## src/rtl/alu_sequencer.sv

```systemverilog
// Execute-stage controller for the ALU: accepts one instruction per handshake,
// walks IDLE -> EXEC -> WB, captures result/flags and emits a one-cycle writeback.
module alu_sequencer #(
  parameter int DW = 8,
  parameter int RW = 3
) (
  input  logic          i_clk,
  input  logic          i_reset,
  input  logic          i_issue_valid,
  output logic          o_issue_ready,
  input  logic [4:0]    i_issue_op,
  input  logic [RW-1:0] i_issue_dst,
  output logic [1:0]    o_alu_stage,
  output logic [4:0]    o_alu_op,
  output logic          o_alu_ci,
  input  logic [DW-1:0] i_alu_out,
  input  logic          i_alu_co,
  input  logic          i_alu_equal,
  input  logic          i_alu_gt,
  input  logic          i_alu_lt,
  input  logic          i_alu_zero,
  output logic          o_wb_en,
  output logic [RW-1:0] o_wb_dst,
  output logic [DW-1:0] o_wb_data,
  output logic          o_flag_c,
  output logic          o_flag_z,
  output logic          o_flag_eq,
  output logic          o_flag_gt,
  output logic          o_flag_lt,
  output logic          o_err
);

  typedef enum logic [1:0] {
    S_IDLE = 2'b00,
    S_EXEC = 2'b01,
    S_WB   = 2'b10
  } state_t;

  localparam logic [4:0] OP_ADD  = 5'b00111, OP_ADDS = 5'b10110, OP_SUBS = 5'b10111;
  localparam logic [4:0] OP_RSC  = 5'b10010, OP_LSC  = 5'b10100, OP_LSR  = 5'b10001;
  localparam logic [4:0] OP_LSL  = 5'b10011, OP_ASR  = 5'b11000, OP_SUB  = 5'b01110;
  localparam logic [4:0] OP_DEC  = 5'b00010, OP_XOR  = 5'b10000, OP_AND  = 5'b01111;
  localparam logic [4:0] OP_OR   = 5'b10101, OP_NOT  = 5'b11100, OP_CMP  = 5'b00101;
  localparam logic [4:0] OP_CMPU = 5'b11011;

  function automatic logic f_uses_ci(input logic [4:0] op);
    return (op == OP_ADD) || (op == OP_ADDS) || (op == OP_SUBS) ||
           (op == OP_RSC) || (op == OP_LSC);
  endfunction

  function automatic logic f_writes_c(input logic [4:0] op);
    return f_uses_ci(op) || (op == OP_LSR) || (op == OP_LSL) || (op == OP_ASR);
  endfunction

  function automatic logic f_is_cmp(input logic [4:0] op);
    return (op == OP_CMP) || (op == OP_CMPU);
  endfunction

  function automatic logic f_is_legal(input logic [4:0] op);
    return f_writes_c(op) || f_is_cmp(op) || (op == OP_SUB) || (op == OP_DEC) ||
           (op == OP_XOR) || (op == OP_AND) || (op == OP_OR) || (op == OP_NOT);
  endfunction

  state_t          r_state, w_state_next;
  logic [4:0]      r_op, w_op_next;
  logic [RW-1:0]   r_dst, w_dst_next;
  logic [4:0]      r_alu_op, w_alu_op_next;
  logic            r_alu_ci, w_alu_ci_next;
  logic            r_wb_en, w_wb_en_next;
  logic [RW-1:0]   r_wb_dst, w_wb_dst_next;
  logic [DW-1:0]   r_wb_data, w_wb_data_next;
  logic            r_err, w_err_next;
  logic            r_flag_c, w_flag_c_next;
  logic            r_flag_z, w_flag_z_next;
  logic            r_flag_eq, w_flag_eq_next;
  logic            r_flag_gt, w_flag_gt_next;
  logic            r_flag_lt, w_flag_lt_next;
  logic            w_accept;

  assign w_accept = i_issue_valid && (r_state != S_EXEC);

  always_comb begin
    w_state_next   = r_state;
    w_op_next      = r_op;
    w_dst_next     = r_dst;
    w_alu_op_next  = r_alu_op;
    w_alu_ci_next  = r_alu_ci;
    w_wb_en_next   = 1'b0;
    w_wb_dst_next  = '0;
    w_wb_data_next = r_wb_data;
    w_err_next     = 1'b0;
    w_flag_c_next  = r_flag_c;
    w_flag_z_next  = r_flag_z;
    w_flag_eq_next = r_flag_eq;
    w_flag_gt_next = r_flag_gt;
    w_flag_lt_next = r_flag_lt;
    case (r_state)
      S_IDLE, S_WB: begin
        if (w_accept) begin
          // Flags are already final here, so carry-in for a back-to-back op is current.
          w_state_next  = S_EXEC;
          w_op_next     = i_issue_op;
          w_dst_next    = i_issue_dst;
          w_alu_op_next = i_issue_op;
          w_alu_ci_next = f_uses_ci(i_issue_op) & r_flag_c;
        end else begin
          w_state_next  = S_IDLE;
          w_alu_op_next = 5'b00000;
          w_alu_ci_next = 1'b0;
        end
      end
      S_EXEC: begin
        w_state_next   = S_WB;
        w_alu_op_next  = 5'b00000;
        w_alu_ci_next  = 1'b0;
        w_wb_data_next = i_alu_out;
        if (f_is_legal(r_op)) begin
          w_flag_z_next = i_alu_zero;
          if (f_writes_c(r_op)) w_flag_c_next = i_alu_co;
          if (f_is_cmp(r_op)) begin
            w_flag_eq_next = i_alu_equal;
            w_flag_gt_next = i_alu_gt;
            w_flag_lt_next = i_alu_lt;
          end else begin
            w_wb_en_next  = 1'b1;
            w_wb_dst_next = r_dst;
          end
        end else begin
          w_err_next = 1'b1;
        end
      end
      default: begin
        w_state_next  = S_IDLE;
        w_alu_op_next = 5'b00000;
        w_alu_ci_next = 1'b0;
      end
    endcase
  end

  always_ff @(posedge i_clk) begin
    if (i_reset) begin
      r_state   <= S_IDLE;
      r_op      <= 5'b00000;
      r_dst     <= '0;
      r_alu_op  <= 5'b00000;
      r_alu_ci  <= 1'b0;
      r_wb_en   <= 1'b0;
      r_wb_dst  <= '0;
      r_wb_data <= '0;
      r_err     <= 1'b0;
      r_flag_c  <= 1'b0;
      r_flag_z  <= 1'b0;
      r_flag_eq <= 1'b0;
      r_flag_gt <= 1'b0;
      r_flag_lt <= 1'b0;
    end else begin
      r_state   <= w_state_next;
      r_op      <= w_op_next;
      r_dst     <= w_dst_next;
      r_alu_op  <= w_alu_op_next;
      r_alu_ci  <= w_alu_ci_next;
      r_wb_en   <= w_wb_en_next;
      r_wb_dst  <= w_wb_dst_next;
      r_wb_data <= w_wb_data_next;
      r_err     <= w_err_next;
      r_flag_c  <= w_flag_c_next;
      r_flag_z  <= w_flag_z_next;
      r_flag_eq <= w_flag_eq_next;
      r_flag_gt <= w_flag_gt_next;
      r_flag_lt <= w_flag_lt_next;
    end
  end

  assign o_issue_ready = (r_state != S_EXEC);
  assign o_alu_stage   = r_state;
  assign o_alu_op      = r_alu_op;
  assign o_alu_ci      = r_alu_ci;
  assign o_wb_en       = r_wb_en;
  assign o_wb_dst      = r_wb_dst;
  assign o_wb_data     = r_wb_data;
  assign o_err         = r_err;
  assign o_flag_c      = r_flag_c;
  assign o_flag_z      = r_flag_z;
  assign o_flag_eq     = r_flag_eq;
  assign o_flag_gt     = r_flag_gt;
  assign o_flag_lt     = r_flag_lt;

endmodule

```

## config.mk

```make
export PLATFORM = asap7
export DESIGN_NAME = alu_sequencer
export DESIGN_NICKNAME = d
export VERILOG_FILES = /design/src/rtl/alu_sequencer.sv
export SDC_FILE = /design/constraint.sdc
export NUM_CORES = 1
export LEC_CHECK = 0
export CAP_MARGIN = 5
export CORE_ASPECT_RATIO = 0.8
export CORE_UTILIZATION = 47
export CORNER = TC
export DETAILED_ROUTE_END_ITERATION = 6
export DONT_BUFFER_PORTS = 1
export SYNTH_ARGS = -nofsm -noshare
export SYNTH_HDL_FRONTEND = slang
export SYNTH_SLANG_ARGS = --single-unit
```

## constraint.sdc

```tcl
# times in ps, capacitances in fF
create_clock -name i_clk -period 430 [get_ports i_clk]
set_clock_uncertainty 5 [all_clocks]
set_input_delay 21.5 -clock i_clk [delete_from_list [all_inputs] [get_ports i_clk]]
set_output_delay 21.5 -clock i_clk [all_outputs]
set_load 5 [all_outputs]
```

---- Word level (Yosys, flattened, before mapping) ----
Cells that the tools add are included.
operators by class
  eq/ne operators ......................... 24
  mux-type cells .......................... 4
  bitwise operators ....................... 5
  reductions and logical operators ........ 30
operator list
  cell                number
  $eq 5x5->1 const B  15
  $logic_or 1x1->1    19
  $eq 5x3->1 const B  3
  $eq 5x4->1 const B  2
  $reduce_and 3->1    2
  $reduce_or 3->1     2
  $eq 5x2->1 const B  1
  $not 1->1           4
  $pmux 2 s2          1
  $reduce_and 2->1    2
  $reduce_or 2->1     2
  $reduce_or 4->1     1
  $mux 1              3
  $eq 2x1->1 const B  1
  $eq 2x2->1 const B  1
  $logic_not 2->1     1
  $ne 2x1->1 const B  1
  $and 1x1->1         1
  $logic_and 1x1->1   1
word-level totals
  register bits after elaboration ......... 34
  output and inout bits ................... 27

---- Depth between registers and ports, before layout ----
Gate-level depths: netlist of the first run.
  word-level depth ........................ 17
  gate-level depth with buffers ........... 6
  mapped depth without buffers ............ 5

---- Worst setup path after synthesis of the first run ----
OpenSTA, ideal clock, no wires.
  kind .................................... register to register
  start ................................... reg r_op[2]
  end ..................................... reg r_flag_eq, in the netlist o_flag_eq
  library setup time ...................... 20.2 ps
  data arrival time ....................... 207.6 ps
  path slack .............................. 197.2 ps
  stages on the path, launching flop included .. 6
  period minus slack after synthesis ...... 232.8 ps
  path through ............................ DFFHQNx1 INVx1 OR4x1 AO21x1 NAND2x1 OA211x2
between the ends
  cells in the longest elaborated chain, start to end .. 16
  elaborated cells between the ends (all ways) .. 32
  classes of those cells .................. 16 x eq/ne; 16 x reduce/logical
ends and longest elaborated chain
  item                                             line  source
  from (decl)                                      65    logic [4:0] r_op, w_op_next;
  from (signal assigned)                           158   r_op <= w_op_next;
  $eq 5x3->1 / $eq 5x5->1 (equally long branches)  47    return (op == OP_ADD) || (op == OP_ADDS) || (op == OP_SUBS) ||
  $logic_or 1x1->1 (3 in series)                   47
  $logic_or 1x1->1                                 48    (op == OP_RSC) || (op == OP_LSC);
  $logic_or 1x1->1 (3 in series)                   52    return f_uses_ci(op) || (op == OP_LSR) || (op == OP_LSL) || (op == OP_ASR);
  $logic_or 1x1->1 (4 in series)                   60    return f_writes_c(op) || f_is_cmp(op) || (op == OP_SUB) || (op == OP_DEC) ||
  $logic_or 1x1->1 (3 in series)                   61    (op == OP_XOR) || (op == OP_AND) || (op == OP_OR) || (op == OP_NOT);
  $reduce_and 3->1 (no line) *                     --
  to (signal assigned)                             168   r_flag_eq <= w_flag_eq_next;
  to (decl)                                        75    logic r_flag_eq, w_flag_eq_next;
Mark *: on every way between the ends. The rest lies on a longest branch, timed or not.
A chain may end at the register's enable or synchronous reset.

---- Worst setup path after layout of the first run ----
  start ................................... reg r_state[1], in the netlist o_alu_stage[1]
  end ..................................... reg r_flag_lt, in the netlist o_flag_lt
between the ends
  cells in the longest elaborated chain, start to end .. 2
ends and longest elaborated chain
  item                        line  source
  from (decl)                 64    state_t r_state, w_state_next;
  from (signal assigned)      157   r_state <= w_state_next;
  $eq 2x1->1                  97    case (r_state)
  $reduce_and 3->1 (no line)  --
  to (signal assigned)        170   r_flag_lt <= w_flag_lt_next;
  to (decl)                   77    logic r_flag_lt, w_flag_lt_next;
Every way passes these cells.

==> metrics.yaml, run 1 <==
clock_tree:
  cts_buffers: 5
  clk_pin_slew_ps: 31
  clk_latency_ps: 51
  cts_tree: "built"
  ctsHtreeMaxLevel: 2
  ctsHoldBuffers: 55
  ctsResizeCount: 0
  clock_sinks: 34
  cts_root_buffer: "BUFx2"
  cts.path.max_buffers: 2
  cts_setup_buffers: 0
sta:
  min_period_ps: 278
  whs_ps: 5.51
  rsz0062_at_grt: "false"
  slew_viol_final: 0
  worst_pin_slew_ps: 111
  setup_viol: 0
  fmax_mhz: 3600
  timing.setup.tns_ps: 0
  relSlewSlack: 0.653
  post-route-period-util: 0.646
  hold_viol: 0
finish:
  drive_gt1_frac: 0.429
  layout.nets: 240
  fillers: 244
  antennaDiodeCount: 0
  area_growth_pct: 26.1
synthesis:
  ys.flop_type: "DFFHQNx1"
  synth_top_area_share: 0.483
  synthTopCellsByArea: "DFFHQNx1 48%, AO21x1 9.0%, INVx1 7.5%"
  ys_seq_elements: 34
  yosys.cell_count.top_type: "INVx1"
  synth_common_cells: "35 x INVx1, 34 x DFFHQNx1, 21 x AO21x1, 12 x OA211x2, 7 x NAND2x1"
  yosys.area.top_type: "DFFHQNx1"
  seq_area_frac_synth: 0.483
  synthArstFlopShare: 0
  syn_area_per_cell_sq_um: 0.129
  ys_types: 25
  yosys_warnings: 1
  syn-cell-area_sq_um: 20.5
  postSynthCellCount: 159
  synth_nets: 183
worst_setup_path:
  crit_path_end_kind: "flip-flop"
  critPathKind: "flip-flop to flip-flop"
  crit_path_max_fanout: 10
  critPathSlowestCell: "DFFHQNx1"
  required_ps: 466
  start_kind: "flip-flop"
  cp_cell_sequence: "INVx8 -> OR3x1 -> AO21x1 -> NAND2x1 -> OA211x2 -> BUFx2"
  worstPathArrival_ps: 313
  cpPeakStageDelay_ps: 102
global_routing:
  grt_remaining_overflow: 0
  grt_max_degree: 14
  grt_pass1_vias: 1544
  grt.busiest_layer: "M2"
  grt_pass1_wl_um: 638
  grtUsageTotal: 0.0692
  m4_usage: 0.0359
  m2_usage: 0.135
  use_m3: 0.133
drt:
  drc: 0
  drt-initial-drc-count: 35
  vias: 1484
  wl_per_cell_um: 1.51
  firstDrtPassIters: 2
  detail-route-antenna-nets: 0
  via_per_inst: 5.73
  finalWirelength_um: 391
die:
  rows: 21
  die_w_um: 9.39
  dieArea_sq_um: 74.2
  io_pins: 51
  start_util: 0.493
  die-height_um: 7.91
  core_area_sq_um: 41.6
hold_path:
  hp-class: "input pin to flip-flop"
status:
  status: "finished, final reports clean"
job:
  drv_cap: 0
power:
  irDropWorstVdd_uv: 1940
  p_per_area_nw_per_um2: 7260
  total_leakage_power_nw: 22.7
place:
  io_buffer_count: 0
  dp_hpwl_um: 276
  place_congestion: 0.487
worst paths after layout:
check | slack (ps) | end | startpoint | cells after the start
max | 152 | o_flag_lt | o_alu_stage[1] | 6
min | 6 | o_flag_z | i_alu_zero | 4
max reg2reg | 152 | o_flag_lt | o_alu_stage[1] | 6
min reg2reg | 48 | o_wb_dst[0] | r_dst[0] | 1
metrics by stage:
stage	util	cell area [sq um]	std cells	power, mW	worst slack [ps]
finish	0.621	25.9	259	0.188	152
global placement	0.506	21.1	195	0.128	178
global route	0.621	25.9	259	0.193	142
floorplan	-	20.5	159	0.127	197
CTS	0.619	25.8	258	0.188	152
detailed placement	0.506	21.1	195	0.128	171
report_power, final:
part	leakage (nW)	switching, mW	internal (mW)	total (mW)
sequential	7.57	0.00383	0.0981	0.102
clock	0.750	0.0309	0.0245	0.0553
combinational	14.4	0.0159	0.0147	0.0306
total	22.7	0.0506	0.137	0.188
area by class of cell:
class / count / area [sq um] / area share
tap: 42 / 1.22 / 0.0474
clock buffer: 8 / 0.714 / 0.0276
inverter: 39 / 1.87 / 0.0722
sequential: 34 / 9.91 / 0.383
timing repair buffer: 57 / 4.17 / 0.161
multi-input combinational: 79 / 7.98 / 0.308
layout by cell type, fill, tap and decap left out, types with 4 or more instances in the layout:
master and count:
DFFHQNx1 34, NOR2x1 5, BUFx2 61, OA21x2 4, NAND2x1 7, OA211x2 12, OR3x1 6, AO21x1 21
AND2x2 5, INVx1 35, OR4x1 6
worst max-delay path, delay by kind of cell, from the launching register on:
family	cells	cell delay, ps
AND/OR/NAND/NOR	2	51
AO/OA/AOI/OAI	2	67
flip-flops	1	102
buffers and inverters	2	39
cell families after synthesis:
family,after synthesis,synth area share
AOI/OAI and AO/OA,44,0.231
and+or+nand+nor,35,0.158
buffers and inverters,46,0.128
DFF,34,0.483
metal layers:
metal | wire, um | share of wire
M3 | 179 | 0.46
M4 | 36 | 0.092
M6 | 0 | 0
M7 | 0 | 0
M2 | 144 | 0.37
M5 | 30 | 0.077
registers in the layout, summed over array words and instances (netlist names), 2 cells and up:
signal,count
o_alu_stage,2
o_alu_op,5
r_dst,3
r_op,5
o_wb_data,8
o_wb_dst,3
Power figures use the tool's default switching activity.
==> inputs of run 2 (changes only) <==
Clock period 430 ps to 280 ps, I/O delays scaled along.
==> run 2 against run 1 <==
Compared with the run above:
- routed wire length grew 2.0%
- critical path depth stayed put
- hold slack got worse by 2.7 ps
- highest routed layer unchanged
- largest power group unchanged
- utilization is 0.81 points higher
- critical endpoint is now o_flag_eq
- setup slack got worse by 140 ps
- sequential power rose by 53%
- via count increased by 3.2%
==> metrics.yaml, run 2 (synthesis results as in run 1) <==
finish:
  final_util: 0.629
  drive_gt1_frac: 0.444
  layout_common_cells: "68 x BUFx2, 35 x INVx1, 34 x DFFHQNx1, 21 x AO21x1, 12 x OA211x2"
  multiInputGateArea_sq_um: 7.98
  largest_reg_flops: 8
  layout.nets: 247
  fin_cells: 265
  area_growth_pct: 27.7
  antennaDiodeCount: 0
  fillers: 228
  final_common_cell: "BUFx2"
  area.sequential_sq_um: 9.91
die:
  die-height_um: 7.91
  start_util: 0.493
  dieArea_sq_um: 74.2
  rows: 21
  core_area_sq_um: 41.6
  die_w_um: 9.39
  io_pins: 51
clock_tree:
  cts_root_buffer: "BUFx2"
  clock_sinks: 34
  clk_latency_ps: 50
  ctsHtreeMaxLevel: 2
  cts_tree: "built"
  clk_pin_slew_ps: 29
  ctsResizeCount: 0
  cts_buffers: 5
  cts.path.max_buffers: 2
drt:
  drc: 0
  detail-route-antenna-nets: 0
  firstDrtPassIters: 3
  vias: 1532
  wl_per_cell_um: 1.51
  via_per_inst: 5.78
  drt-initial-drc-count: 21
  finalWirelength_um: 399
global_routing:
  grt_remaining_overflow: 0
  grt_pass1_wl_um: 661
  grt_max_degree: 14
  grt_pass1_vias: 1553
  grtUsageTotal: 0.0707
sta:
  hold_viol: 0
  post-route-period-util: 0.941
  rsz0062_at_grt: "false"
  setup_viol: 0
  min_period_ps: 264
  timing.setup.tns_ps: 0
  slew_viol_final: 0
  fmax_mhz: 3790
  relSlewSlack: 0.770
  whs_ps: 2.82
  worst_pin_slew_ps: 73.5
power:
  switching_share: 0.272
  seq_power_share: 0.570
  pwr-share-clk: 0.251
  irDropWorstVdd_uv: 2720
  p_int_uw: 200
  total_leakage_power_nw: 23.2
  combPwrFrac: 0.179
  p_switching_uw: 74.5
  p_per_area_nw_per_um2: 10500
job:
  drv_cap: 0
worst_setup_path:
  crit_path_max_fanout: 7
  required_ps: 318
  worstPathArrival_ps: 301
  critPathKind: "flip-flop to flip-flop"
  start_kind: "flip-flop"
  crit_path_end_kind: "flip-flop"
place:
  io_buffer_count: 0
  place_congestion: 0.496
  dp_hpwl_um: 284
  dp.cells: 197
status:
  status: "finished, final reports clean"
hold_path:
  hp-class: "input pin to flip-flop"
==> run 2: final timing paths <==
| kind | start | endpoint | slack (ps) | depth (start not counted) |
|---|---|---|---|---|
| min reg2reg | r_dst[0] | o_wb_dst[0] | 48 | 1 |
| max reg2reg | r_op[2] | o_flag_eq | 16 | 6 |
| min | i_reset | o_flag_z | 3 | 4 |
| max | r_op[2] | o_flag_eq | 16 | 6 |
==> run 2: area by class of cell <==
class	instances	share of cell area
clock buffers	7	0.0195
inverters	39	0.0712
repair buffers	64	0.180
flip-flops and latches	34	0.378
well taps	42	0.0467
multi-input cells	79	0.304
==> run 2: what timing repair did <==
item                                   CTS  global route
hold buffers                            58             3
setup buffers                            0             0
endpoints found under the hold margin   34             3
==> run 2: routing by layer <==
layer / vias up / global-route usage / wire [um]
M1: 644 / - / -
M2: 754 / 0.145 / 144
M3: 97 / 0.133 / 179
M4: 37 / 0.0381 / 43
M5: 0 / 0.0334 / 31
M6: 0 / 0 / 0
M7: - / 0 / 0
==> run 2: power groups by stage <==
stage / clock network (mW) / logic [mW] / registers [mW]
after floorplan: 0 / 0.0358 / 0.160
after global placement: 0 / 0.0348 / 0.162
after detailed placement: 0 / 0.0351 / 0.162
after CTS: 0.0703 / 0.0484 / 0.156
after global routing: 0.0735 / 0.0515 / 0.157
final: 0.0690 / 0.0491 / 0.156
==> run 2: through the flow <==
| stage | area, sq um | total power, mW | setup slack [ps] |
|---|---|---|---|
| after floorplan | 20.5 | 0.196 | 47.2 |
| after global placement | 21.2 | 0.197 | 39.7 |
| after detailed placement | 21.2 | 0.197 | 33.2 |
| after CTS | 26.0 | 0.275 | 17.4 |
| after global routing | 26.2 | 0.282 | 9.02 |
| final | 26.2 | 0.274 | 16.4 |
==> run 2: worst max-delay path: stages, from the launching register on <==
cell	delay, ps
DFFHQNx1	72
INVx1	35
OR4x1	43
AO21x1	39
NAND2x1	17
OA211x2	28
BUFx2	18
==> inputs of run 3 (changes only) <==
Settings changed: CTS_CLUSTER_DIAMETER set to 40, SLEW_MARGIN set to 10.
Clock period 280 ps to 290 ps, I/O delays scaled along.
==> run 3 against run 2 <==
Compared with the run above:
- combinational power about the same
- clock-buffer cell count increased by 1
- largest power group unchanged
- sequential share of layout area fell by 1.6 points
- critical endpoint is now o_flag_lt
- first-iteration DRC count decreased by 33%
- via count grew 2.5%
==> metrics.yaml, run 3 (synthesis results as in run 1) <==
die:
  rows: 21
  core_area_sq_um: 41.6
  start_util: 0.493
  die-height_um: 7.91
  io_pins: 51
  die_w_um: 9.39
  dieArea_sq_um: 74.2
sta:
  rsz0062_at_grt: "false"
  hold_viol: 0
  slew_viol_final: 0
  fmax_mhz: 3780
  min_period_ps: 265
  worst_pin_slew_ps: 77.2
  timing.setup.tns_ps: 0
  setup_viol: 0
  relSlewSlack: 0.759
  post-route-period-util: 0.912
drt:
  drt-initial-drc-count: 14
  drc: 0
  m3_length_um: 195
  wl_per_cell_um: 1.51
  firstDrtPassIters: 2
  route.m4.wl_um: 39
  finalWirelength_um: 411
  detail-route-antenna-nets: 0
  vias: 1571
  via_per_inst: 5.75
  wl_m2_um: 152
clock_tree:
  ctsResizeCount: 0
  clk_latency_ps: 52
  clk_pin_slew_ps: 34
  cts_buffers: 5
  ctsHtreeMaxLevel: 2
  cts.path.max_buffers: 2
  cts_tree: "built"
  cts_root_buffer: "BUFx2"
  clock_sinks: 34
place:
  dp_hpwl_um: 279
  dpl_cell_area_sq_um: 21.2
  place_congestion: 0.496
  io_buffer_count: 0
global_routing:
  grt_max_degree: 14
  grt_pass1_vias: 1546
  grt_remaining_overflow: 0
  grtUsageTotal: 0.0718
  grt_pass1_wl_um: 666
finish:
  final_cell_area_sq_um: 27.3
  layout.nets: 254
  area.sequential_sq_um: 9.91
  largest_reg_flops: 8
  drive_gt1_frac: 0.463
  antennaDiodeCount: 0
  area_growth_pct: 33.2
  multiInputGateArea_sq_um: 7.98
  final_common_cell: "BUFx2"
  fillers: 228
  layout_common_cells: "73 x BUFx2, 35 x INVx1, 34 x DFFHQNx1, 21 x AO21x1, 12 x OA211x2"
worst_setup_path:
  path_delay_family: "flip-flops"
  critPathKind: "flip-flop to flip-flop"
  crit_path_max_fanout: 7
  critPathSlowestCell: "DFFHQNx1"
  crit_path_end_kind: "flip-flop"
  path_buf_inv: 2
  cp_cell_sequence: "INVx1 -> OR4x1 -> AO21x1 -> NAND2x1 -> OA211x2 -> BUFx2"
  cpPeakStageDelay_ps: 72
  worstPathArrival_ps: 305
  start_kind: "flip-flop"
  required_ps: 330
job:
  drv_cap: 0
power:
  total_leakage_power_nw: 24.7
  irDropWorstVdd_uv: 3360
  power_uw: 320
  p_per_area_nw_per_um2: 11700
status:
  status: "finished, final reports clean"
hold_path:
  hp-class: "input pin to flip-flop"
-- run 3: worst paths after layout --
check        slack, ps  cells past startpoint          end          start
min reg2reg         49                      1  o_wb_dst[0]       r_dst[0]
max reg2reg         25                      6    o_flag_lt        r_op[2]
max                 25                      6    o_flag_lt        r_op[2]
min                  2                      4     o_alu_ci  i_issue_op[1]
-- run 3: metrics by stage --
stage                     hold WS [ps]  setup slack [ps]  utilization  cells
after floorplan                   7.61              57.2            -    159
after global placement            8.17              49.5        0.510    197
after detailed placement          8.54              43.9        0.510    197
after CTS                        0.245              28.1        0.646    267
after global routing             0.505              16.4        0.656    273
final                             1.99              25.4        0.656    273
-- run 3: where the power goes --
part	switching (mW)	internal, mW
clock	0.0481	0.0723
combinational	0.0250	0.0241
sequential	0.00523	0.145
-- run 3: timing repair --
| item | in CTS | in global routing |
|---|---|---|
| hold buffers | 62 | 6 |
| setup buffers | 0 | 0 |
| endpoints found under the hold margin | 34 | 6 |
-- run 3: area by class of cell --
class	count	area share
well taps	42	0.0448
clock buffers	8	0.0411
inverters	39	0.0683
flip-flops and latches	34	0.363
repair buffers	71	0.191
multi-input cells	79	0.292
-- run 3: worst reg2reg max path, stage delays in order, from the launching register on --
cell and delay (ps):
DFFHQNx1 72, INVx1 34, OR4x1 43, AO21x1 39, NAND2x1 19, OA211x2 28, BUFx2 18
-- run 3: routing by layer --
metal,share of wire,vias up,global-route usage
M1,-,659,-
M2,0.37,771,0.142
M3,0.47,101,0.144
M4,0.095,40,0.0370
M5,0.061,0,0.0310
M6,0,0,0
M7,0,-,0
